$ cat src/rtl/fetch_unit.sv
// rtl/fetch_unit.sv - instruction fetch stage: PC issue, response capture, tagged FIFO to decode
// Absorbs the instruction memory's one-cycle latency and post-reset priming response.
module fetch_unit #(
    parameter int          DEPTH     = 4,
    parameter logic [31:0] RESET_PC  = 32'h0,
    parameter int          MEM_BYTES = 1024
) (
    input  logic        clk,
    input  logic        rstn,
    output logic [31:0] PC,
    input  logic [31:0] instr,
    input  logic        stop,
    input  logic        redirect_valid,
    input  logic [31:0] redirect_pc,
    output logic        out_valid,
    output logic [31:0] out_instr,
    output logic [31:0] out_pc,
    input  logic        out_ready,
    output logic        fetch_done
);
    localparam int          AW      = $clog2(DEPTH);
    localparam logic [31:0] LAST_PC = 32'(MEM_BYTES - 4);

    typedef enum logic [1:0] {S_PRIME, S_FETCH, S_DONE} state_t;

    state_t          state_q, state_d;
    logic [31:0]     pc_q;
    logic [31:0]     rsp_pc;
    logic            pend;
    logic [31:0]     fifo_instr [DEPTH];
    logic [31:0]     fifo_pc    [DEPTH];
    logic [AW-1:0]   wr_ptr, rd_ptr;
    logic [AW:0]     count;

    logic in_range, has_room, capture, push, stop_cap, pop, issue;

    // count ignores any same-edge pop so the memory response can never overflow the FIFO
    always_comb begin
        in_range = (pc_q <= LAST_PC);
        has_room = ((count + {{AW{1'b0}}, pend}) < (AW+1)'(DEPTH));
        capture  = pend && !redirect_valid;
        push     = capture && !stop;
        stop_cap = capture && stop;
        pop      = out_valid && out_ready && !redirect_valid;
        issue    = (state_q == S_FETCH) && !redirect_valid && !stop_cap && in_range && has_room;
    end

    always_comb begin
        state_d = state_q;
        case (state_q)
            S_PRIME: state_d = S_FETCH;
            S_FETCH: if (stop_cap || !in_range) state_d = S_DONE;
            S_DONE:  state_d = S_DONE;
            default: state_d = S_PRIME;
        endcase
        if (redirect_valid) state_d = S_FETCH;
    end

    always_ff @(posedge clk or negedge rstn) begin
        if (!rstn) begin
            state_q <= S_PRIME;
            pc_q    <= RESET_PC;
            rsp_pc  <= '0;
            pend    <= 1'b0;
            wr_ptr  <= '0;
            rd_ptr  <= '0;
            count   <= '0;
        end else begin
            state_q <= state_d;
            if (redirect_valid) begin
                pc_q   <= redirect_pc;
                pend   <= 1'b0;
                wr_ptr <= '0;
                rd_ptr <= '0;
                count  <= '0;
            end else begin
                pend <= issue;
                if (issue) begin
                    rsp_pc <= pc_q;
                    pc_q   <= pc_q + 32'd4;
                end else if (stop_cap) begin
                    pc_q <= rsp_pc;
                end
                if (push) wr_ptr <= wr_ptr + 1'b1;
                if (pop)  rd_ptr <= rd_ptr + 1'b1;
                count <= count + (AW+1)'(push) - (AW+1)'(pop);
            end
        end
    end

    // storage needs no reset; the head is masked while the FIFO is empty
    always_ff @(posedge clk) begin
        if (push) begin
            fifo_instr[wr_ptr] <= instr;
            fifo_pc[wr_ptr]    <= rsp_pc;
        end
    end

    assign PC         = pc_q;
    assign out_valid  = (count != '0);
    assign out_instr  = out_valid ? fifo_instr[rd_ptr] : 32'h0;
    assign out_pc     = out_valid ? fifo_pc[rd_ptr] : 32'h0;
    assign fetch_done = (state_q == S_DONE);
endmodule

$ cat config.mk
export PLATFORM = asap7
export DESIGN_NAME = fetch_unit
export DESIGN_NICKNAME = d
export VERILOG_FILES = /design/src/rtl/fetch_unit.sv
export SDC_FILE = /design/constraint.sdc
export NUM_CORES = 1
export LEC_CHECK = 0
export BUFFER_PORTS_ARGS = -buffer_cell BUFx2_ASAP7_75t_R
export CORE_ASPECT_RATIO = 1.2
export CORE_MARGIN = 0.75
export CORE_UTILIZATION = 30
export CORNER = WC
export CTS_CLUSTER_DIAMETER = 30
export CTS_CLUSTER_SIZE = 14
export DETAILED_ROUTE_END_ITERATION = 6
export PLACE_DENSITY = 0.56
export SLEW_MARGIN = 20
export SYNTH_ARGS = -nofsm -noshare
export SYNTH_HDL_FRONTEND = slang
export SYNTH_SLANG_ARGS = --single-unit
$ cat constraint.sdc
# times in ps, capacitances in fF
create_clock -name clk -period 687 [get_ports clk]
set_input_delay 34.35 -clock clk [delete_from_list [all_inputs] [get_ports clk]]
set_output_delay 34.35 -clock clk [all_outputs]
set_load 2 [all_outputs]
==> results.md, run 1 <==
- CTS H-tree lvls: 1
- Clock Path Buffers: 3
- Wire length on M3: approximately 2.8 mm
- Mean Syn Cell Area: 0.131 um2
- Hold path cells: 6
- Num ports: between 150 and 200
- Syn Inst Count: around 1700
- YS warnings: 1
- Sequential share of the synthesized area: approximately 46%
- PortBufs: ~170
- Wire length on M4: approximately 530 um
- Worst Tran Pin Value: about 240 ps
- Setup crit end kind: output port
- DRC: 0
- Vias in the first global route: ~15000
- Required time worst endpoint: 653 ps
- CP startpoint kind: flip-flop
- Pins over their slew limit: 0
- Max Clk Rate: 1570 MHz
- Die H: between 30 and 40 um
- Clock Latency Late Sink: between 100 and 150 ps
- WL M2: approximately 2.2 mm
- Final worst setup slack: 50.9 ps
- Worst R2R Path Depth: 7
- Antenna diode count: 0
- Pre-CTS setup slack: about 120 ps
- Final period util: between 90 and 100%
- Final min period: approximately 640 ps
- Worst Path Class, Setup: reg -> out
- Leakage power: between 3000 and 4000 nW
- Post-CTS setup buffer count: 0
- Global-route wire length before repair: between 8 and 9 mm
- Initial Utilization: between 30 and 40%
- Die area: around 830 um2
- Commonest non-fill, non-tap cells in the layout: BUFx2 (436), DFFHQNx1 (256), NAND2x1 (200)
- Pre-antenna DRT Iters: 5
- Post-Route WL: about 5.7 mm
- Reg2reg end: PC[10]
- Post-synth ARST share: between 20 and 25%
- Clk slew on worst S/H paths: approximately 21 ps
- Distinct cells, synth: 31
- TNS Setup: 0 ps
- Routability cong.: around 0.54
- R2R Path Start: PC[4]
- Leading cell type in the layout, fill and taps excluded: BUFx2
- Maximum VDD drop: about 0.0023 V
- Routed wire per std cell: 2.40 um
- Vias per std cell: 7.12
- Arrival @ worst endpoint: 602 ps
- Vias post-DR: 16887
- Slew headroom: 25.7%
- Post-route cell area: between 200 and 300 um2
- Mapped cell area: around 220 um2
- Post-CTS Hold Buffers: between 200 and 300
- Worst hold endpoint: PC[6]
- Routed Antenna Nets: 0
- Global route total overflow: 0
- Setup Viol. Count Final: 0
- Clock Skews: ~16 ps
- Largest fanout on the critical path: 41
- Number of max-cap violations: 0
- Die Width: between 20 and 30 um
- Total CTS buffers: 27
- Min-Delay Path Class: in -> reg
- Share of layout cells above drive strength 1: 44.0%
- FP Rows: 110
- Initial DRC count: approximately 350
- Placeable Area: 741 um2
- Post-synth top flop: DFFHQNx1
- DPL Wire Length: approximately 3.6 mm
- GRT Resource Usage Total: around 8%
- Synth Register Bits: 330
- RSZ-0062 raised after global routing: no
- FF-to-FF setup slack: 85 ps
- Largest net degree at the start of global routing: between 60 and 70
- Outcome: finished, final reports clean
- Fin nets: roughly 2200
- Sink Count: 330
- Post-DP Area: about 240 um2
- Clock root buffer master: BUFx8
- Worst Hold Launch: redirect_pc[6]
- Area grow syn2layout: 19.2%
- Power density over cell area: 4920 nW/um2
- CTS tree: done
- Final Hold Vio Count: 0
where the power goes:
group	switching, W	internal [W]	total (W)	leakage [nW]
registers	0.0000153	0.000445	0.000461	969
clock network	0.000163	0.000209	0.000373	191
logic	0.000237	0.000244	0.000483	2120
total	0.000416	0.000898	0.00132	3280
flip-flops by register name, summed over array words and instances, names as in the netlist:
name	count
PC	32
rd_ptr	2
fifo_instr	128
rsp_pc	32
wr_ptr	2
pend	1
state_q	2
count	3
fifo_pc	128
worst max-delay path by stage:
stage	end	cells after the start	start
after floorplan	PC[6]	8	PC[2]
after global placement	PC[3]	7	pend
after detailed placement	fifo_instr[3][6]	6	pend
after CTS	out_instr[1]	5	rd_ptr[0]
after global routing	out_instr[22]	5	rd_ptr[0]
final	out_instr[22]	5	rd_ptr[0]
kinds of logic (layout without fill, tap and decap cells):
logic type / count (synthesis) / count (layout) / share of synthesized area [%]
xor gates and xnor gates: 13 / 13 / 0.928
other: 1 / 74 / 0.0195
AOI/OAI and AO/OA: 559 / 559 / 25.8
buffers and inverters: 332 / 690 / 8.27
adders and majority gates: 1 / 1 / 0.0908
and+or+nand+nor: 486 / 486 / 19.2
DFF: 330 / 330 / 45.7
cell type report:
cell class	count	area (um2)
timing repair buffer	456	34.5
fill	3493	473
inverter	198	8.69
sequential	330	103
multi-input combinational	1059	103
clock buffer	34	8.73
clock inverter	2	0.248
tap	220	6.42
tie	74	3.24
worst max-delay path: stages, from the launching register on:
cell and delay (ps):
DFFASRHQNx1 174, BUFx5 116, NAND2x1 24, OA211x2 55, OA21x2 39, BUFx2 34
metal layers:
metal	vias to the layer above	GRT usage (%)	share of wire, %
M2	9360	18.8	39
M5	0	1.02	1.9
M1	6471	-	-
M7	-	0	0
M4	98	1.94	9.4
M6	0	0	0
M3	958	16.9	49
metrics by stage:
| stage | instances | power (W) | hold slack, ps | util (%) |
|---|---|---|---|---|
| after detailed placement | 2079 | 0.000945 | 69.5 | 32.4 |
| after CTS | 2369 | 0.00133 | 0.119 | 36.1 |
| after floorplan | 1795 | 0.000803 | 6.10 | - |
| after global routing | 2373 | 0.00137 | 0.0678 | 36.2 |
| final | 2373 | 0.00132 | 1.86 | 36.2 |
| after global placement | 2079 | 0.000944 | 69.6 | 32.4 |
cell usage after synthesis, types with 2 or more instances:
cell         instances  area, um2
XNOR2x2             12       1.92
AND4x1              11       1.12
AND2x2              90       7.87
NAND2x1            200       17.5
AND3x1               9      0.787
OR4x1                4      0.408
OAI21x1              5      0.583
OA211x2            155       18.1
DFFASRHQNx1         74       28.1
BUFx2              132       9.62
AOI221x1             3      0.612
AOI21x1             27       3.15
OR2x2                7      0.612
OR3x1               64       5.60
BUFx6f               2      0.292
DFFHQNx1           256       74.6
AO21x1             172       15.0
AO32x1               3      0.350
INVx1              198       8.66
OA21x2             188       19.2
AOI211x1             4      0.700
NOR2x1              91       7.96
AND5x1               7      0.816
(Power assumes the default switching activity.)
==> run 2: changes to the inputs <==
- CORE_UTILIZATION: 30 -> 40
- GPL_TIMING_DRIVEN: unset -> 0
- PLACE_DENSITY: 0.56 -> 0.68
==> results.md, run 2 (synthesized netlist as in run 1, its figures left out) <==
- Int Pwr: roughly 0.0009 W
- Comb pwr share: between 30% and 40%
- CTS H-tree lvls: 1
- Maximum VDD drop: between 0.003 and 0.004 V
- Largest net degree at the start of global routing: 30
- Outcome: finished, final reports clean
- Setup crit end kind: flip-flop
- FF-to-FF setup slack: 61 ps
- Die Width: between 20 and 25 um
- Fin nets: 2312
- Register area: 103 um2
- TNS Setup: 0 ps
- Worst Hold Launch: out_ready
- Final Hold Vio Count: 0
- Psw: around 0.00043 W
- Max Clk Rate: 1600 MHz
- Commonest non-fill, non-tap cells in the layout: BUFx2 (555), DFFHQNx1 (256), NAND2x1 (200)
- Sequential cell fraction of total power: between 30% and 40%
- GRT Resource Usage Total: roughly 11%
- Global-route wire length before repair: 8.96 mm
- Antenna diode count: 0
- Slew headroom: between 40% and 50%
- Clock root buffer master: BUFx8
- Largest fanout on the critical path: 10
- Total CTS buffers: 27
- Post-layout util: between 40 and 50%
- Share of layout cells above drive strength 1: between 40% and 50%
- PortBufs: 165
- Top Registers: fifo_instr: 128 flops, fifo_pc: 128 flops
- Required time worst endpoint: roughly 790 ps
- Most Frequent Cell on Critical Path: BUFx6f
- Routed Antenna Nets: 0
- Leakage power: about 3400 nW
- Multi-input gate area: about 100 um2
- Routed wire per std cell: ~2.4 um
- Sw Share: between 30% and 40%
- Min-Delay Path Class: in -> reg
- Sink Count: between 300 and 400
- DRC: 0
- Number of max-cap violations: 0
- Vias per std cell: roughly 7.3
- Clk slew on worst S/H paths: around 20 ps
- Worst Path Class, Setup: reg -> reg
- CP Capture Point: PC[5]
- R2R Path Start: PC[2]
- Pre-antenna DRT Iters: 4
- Clock Latency Late Sink: approximately 140 ps
- Slowest-stage cell, CP: DFFASRHQNx1
- Reg2reg end: PC[5]
- Pins over their slew limit: 0
- Final period util: 91.1%
- FP Rows: 95
- Die H: 27.5 um
- Post-DP Area: between 200 and 250 um2
- Clock Skews: around 17 ps
- Cells along the critical path: OR4x1, OR5x1, AND5x1, BUFx6f, OR3x1, BUFx6f, OA211x2, AOI221x1, BUFx2
- Post-route cell area: approximately 270 um2
- Arrival @ worst endpoint: approximately 720 ps
- Die area: 635 um2
- Worst Tran Pin Value: 166 ps
- Worst R2R Path Depth: 9
- CTS tree: done
- Critical path launch point: PC[2]
- Placeable Area: approximately 550 um2
- CP startpoint kind: flip-flop
- Global route total overflow: 0
- DPL Wire Length: slightly above 4 mm
- Slowest Stage Delay on Critical Path: around 120 ps
- Post-Route WL: about 5.9 mm
- Leading cell type in the layout, fill and taps excluded: BUFx2
- RSZ-0062 raised after global routing: no
- Vias in the first global route: between 15000 and 20000
- Clock power share: ~28%
- Setup Viol. Count Final: 0
- Vias post-DR: ~18000
- Area grow syn2layout: 21.7%
- Routability cong.: around 0.56
- Clock Path Buffers: 3
- Final min period: 626 ps
- Power density over cell area: 4900 nW/um2
- Num ports: approximately 170
- Initial Utilization: between 40% and 50%
- Layout filler cell count: 2771
- Initial DRC count: ~380
- Resized cells post-CTS: 0
-- run 2: cell type report --
class                      instances  share of cell area, %
clock inverter                     2                 0.0906
tap                              190                   2.03
timing repair buffer             418                   11.3
buffer                           134                   3.62
sequential                       330                   37.6
tie                               74                   1.18
clock buffer                      35                   3.22
inverter                         198                   3.17
multi-input combinational       1059                   37.8
-- run 2: critical path: cells and delay by family (launching register included) --
kind / cells / cell delay, ps
and+or+nand+nor: 4 / 274
DFF: 1 / 123
buffers and inverters: 3 / 103
AOI/OAI and AO/OA: 2 / 78
-- run 2: timing repair --
| item | 4_1_cts | 5_1_grt |
|---|---|---|
| hold endpoints to repair | 213 | 2 |
| setup buffers | 0 | 0 |
| hold buffers | 249 | 2 |
-- run 2: worst min-delay path by stage --
stage	endpoint	slack [ps]	depth (start not counted)
finish	rd_ptr[0]	3	5
global route	rd_ptr[0]	2	5
CTS	PC[4]	0.7	6
detailed placement	PC[28]	57	1
global placement	PC[21]	69	2
floorplan	PC[0]	6	0
-- run 2: power by group through the flow --
stage | Clock (W) | Sequential [W] | Combinational [W]
after floorplan | 0 | 0.000467 | 0.000336
after global placement | 0 | 0.000469 | 0.000491
after detailed placement | 0 | 0.000469 | 0.000494
after CTS | 0.000376 | 0.000458 | 0.000513
after global routing | 0.000390 | 0.000459 | 0.000532
final | 0.000374 | 0.000458 | 0.000509
-- run 2: layer usage --
layer | global-route usage [%] | share of wire, % | wire (um) | vias up
M7 | 0 | 0 | 0 | -
M3 | 24.2 | 52 | 3080 | 1093
M4 | 2.27 | 9.7 | 577 | 123
M5 | 1.35 | 1.9 | 111 | 4
M1 | - | - | - | 6664
M2 | 25.0 | 37 | 2170 | 9882
M6 | 0 | 0.084 | 5 | 0
-- run 2: stage by stage --
step	total power [W]	setup WS (ps)	instances	hold WS [ps]
2_1_floorplan	0.000803	143	1795	6.10
3_3_place_gp	0.000960	85.3	2150	69.3
3_5_place_dp	0.000963	83.9	2152	56.7
4_1_cts	0.00135	66.7	2438	0.746
5_1_grt	0.00138	49.6	2440	1.51
6_report	0.00134	61.3	2440	3.00
==> run 3: changes to the inputs <==
- ABC_AREA: unset -> 1
- PLACE_DENSITY: 0.68 -> 0.67
- clock period: 687 -> 800 ps (I/O delays scaled with it)
==> results.md, run 3 <==
- Mean Syn Cell Area: between 0.1 and 0.15 um2
- Comb pwr share: between 20% and 30%
- Multi-input gate area: 108 um2
- Number of instances in the placed design: approximately 2100
- DPL Wire Length: 3.79 mm
- CP top delay family: buffers and inverters
- Vias in the first global route: 16039
- Routability cong.: roughly 0.54
- Placeable Area: 561 um2
- DRC: 0
- Antenna diode count: 0
- Synth Register Bits: 330
- Sink Count: 330
- Post-synth top flop: DFFHQNx1
- Synth top area cells: DFFHQNx1 (33%), AO21x1 (18%), DFFASRHQNx1 (12%)
- Vias post-DR: between 15000 and 20000
- Post-synth top area share: between 30% and 40%
- Clock Skews: ~16 ps
- YS warnings: 1
- RSZ-0062 raised after global routing: no
- Required time worst endpoint: ~760 ps
- GRT M3 Usage: roughly 22%
- Cells along the critical path: INVx1, BUFx2, BUFx2, AO21x1, AO21x1, AOI21x1, BUFx2
- Psw: approximately 0.00030 W
- Outcome: finished, final reports clean
- CTS tree: done
- Max Clk Rate: around 1700 MHz
- Most Frequent Cell on Critical Path: BUFx2
- Routed wire per std cell: around 2.2 um
- Largest fanout on the critical path: 10
- Slowest Stage Delay on Critical Path: 110 ps
- Setup crit end kind: output port
- Post-Route WL: 5.32 mm
- Critical path launch point: rd_ptr[0]
- PortBufs: roughly 170
- Clock root buffer master: BUFx8
- Sequential cell fraction of total power: 39.8%
- Clock Path Buffers: 3
- Top Registers: fifo_instr: 128 flops, fifo_pc: 128 flops
- Die area: roughly 640 um2
- Global-route wire length before repair: just over 8 mm
- Final Hold Vio Count: 0
- Worst Path Class, Setup: reg -> out
- Resized cells post-CTS: 0
- CP startpoint kind: flip-flop
- R2R Path Start: PC[3]
- Number of max-cap violations: 0
- Wire length on M4: ~480 um
- GRT Resource Usage Total: approximately 10%
- FP Rows: between 90 and 100
- Initial DRC count: approximately 260
- Global Route M2 Usage: between 20 and 25%
- Num ports: approximately 170
- Share of layout cells above drive strength 1: approximately a third
- Gr busiest metal: M2
- Pins over their slew limit: 0
- Worst Hold Launch: redirect_pc[29]
- Wire length on M3: 2.77 mm
- Arrival @ worst endpoint: ~560 ps
- Final Non-Filler Cells: ~2400
- Sequential share of the synthesized area: roughly 46%
- Register area: roughly 100 um2
- Total CTS buffers: 27
- Clk slew on worst S/H paths: between 20 and 25 ps
- Leakage power: between 3000 and 4000 nW
- Synth area leader: DFFHQNx1
- Clock power share: around 33%
- Worst Tran Pin Value: 153 ps
- Int Pwr: about 0.00066 W
- TNS Setup: 0 ps
- Syn Inst Count: around 1700
- Die Width: 23.2 um
- Min-Delay Path Class: in -> reg
- Post-CTS setup buffer count: 0
- Post-synth ARST share: 22.4%
- Distinct cells, synth: 30
- Final period util: 74.7%
- Worst Path Buf+Inv: 4
- Global route total overflow: 0
- Layout filler cell count: 2803
- Leading cell type in the layout, fill and taps excluded: BUFx2
- Setup Viol. Count Final: 0
- Largest net degree at the start of global routing: 32
- Vias per std cell: around 6.9
- Fin nets: about 2300
- Post-synth top cells: AO21x1 (454), DFFHQNx1 (256), NOR2x1 (246)
- Final min period: between 500 and 600 ps
- CTS H-tree lvls: 1
- Routed Antenna Nets: 0
- Clock Latency Late Sink: roughly 140 ps
- Power density over cell area: 3530 nW/um2
- Slowest-stage cell, CP: DFFASRHQNx1
- Commonest non-fill, non-tap cells in the layout: BUFx2 (515), AO21x1 (454), DFFHQNx1 (256)
- Die H: about 27 um
- Sw Share: between 30% and 40%
- Initial Utilization: between 40% and 50%
- Slew headroom: a little over half
- WL M2: ~2.0 mm
- Area grow syn2layout: 21.5%
- Cell with the most instances after synthesis: AO21x1
- Mapped cell area: 225 um2
- M4 usage: approximately 2.1%
- Pre-antenna DRT Iters: 3
- Maximum VDD drop: around 0.0029 V
-- run 3: cell count changes after synthesis, sizes merged, moves of 59 or more --
cell   before  now
OA21      188   68
NOR2       91  268
AO21      172  454
AND2       90   24
INV       198   80
OA211     155    0
OR3        64    5
NAND2     200  135
-- run 3: kinds of logic after synthesis --
kind of cell / count (synthesis) / synth area share, %
xor gates and xnor gates: 8 / 0.569
AOI/OAI and AO/OA: 675 / 29.1
other: 1 / 0.0194
buffers and inverters: 210 / 6.44
adders and majority gates: 1 / 0.0906
and+or+nand+nor: 446 / 18.2
DFF: 330 / 45.6
-- run 3: path summary, 6_finish.rpt --
path	cells past startpoint	end	slack, ps
worst min-delay path	6	PC[29]	6
worst max-delay path	7	out_pc[10]	203
worst min register to register	1	rsp_pc[11]	92
worst max register to register	12	PC[14]	211
min in group asynchronous	5	PC[27]	12
max in group asynchronous	6	rsp_pc[4]	664
-- run 3: per-stage QoR --
step           hold WS (ps)  worst slack [ps]  util (%)  area (um2)  total power, W
3_5_place_dp           56.3               278      44.0         247        0.000645
6_report               6.11               203      48.8         274        0.000966
4_1_cts               0.676               195      48.8         274        0.000972
3_3_place_gp           75.8               276      43.9         246        0.000643
5_1_grt                1.37               174      48.8         274        0.000997
2_1_floorplan          11.8               324         -         228        0.000550
-- run 3: layer usage --
metal	share of wire (%)	vias to the layer above
M1	-	6482
M2	37	9116
M3	52	841
M4	9.1	96
M5	1.8	0
M6	0	0
M7	0	-
-- run 3: timing repair --
action                     in CTS  in global routing
setup endpoints to repair       0                  0
hold buffers                  242                  0
hold endpoints to repair      239                  0
-- run 3: area by class of cell --
type                    instances  area share (%)
plain buffers                 130            4.01
clock buffers                  36            3.24
clock inverters                 2          0.0906
inverters                      80            1.29
multi-input cells            1130            39.5
flip-flops and latches        330            37.5
well taps                     192            2.05
tie cells                      74            1.18
repair buffers                410            11.1
-- run 3: worst min-delay path, cell delays in order --
cell	delay, ps
BUFx2	23
BUFx2	26
BUFx2	27
OAI22x1	14
BUFx2	27
OAI21x1	12
-- run 3: power by group through the flow --
stage / clock (W) / sequential [W] / combinational [W]
final: 0.000320 / 0.000384 / 0.000262
after global routing: 0.000335 / 0.000384 / 0.000277
after CTS: 0.000322 / 0.000384 / 0.000266
after detailed placement: 0 / 0.000394 / 0.000251
after global placement: 0 / 0.000394 / 0.000249
after floorplan: 0 / 0.000393 / 0.000158
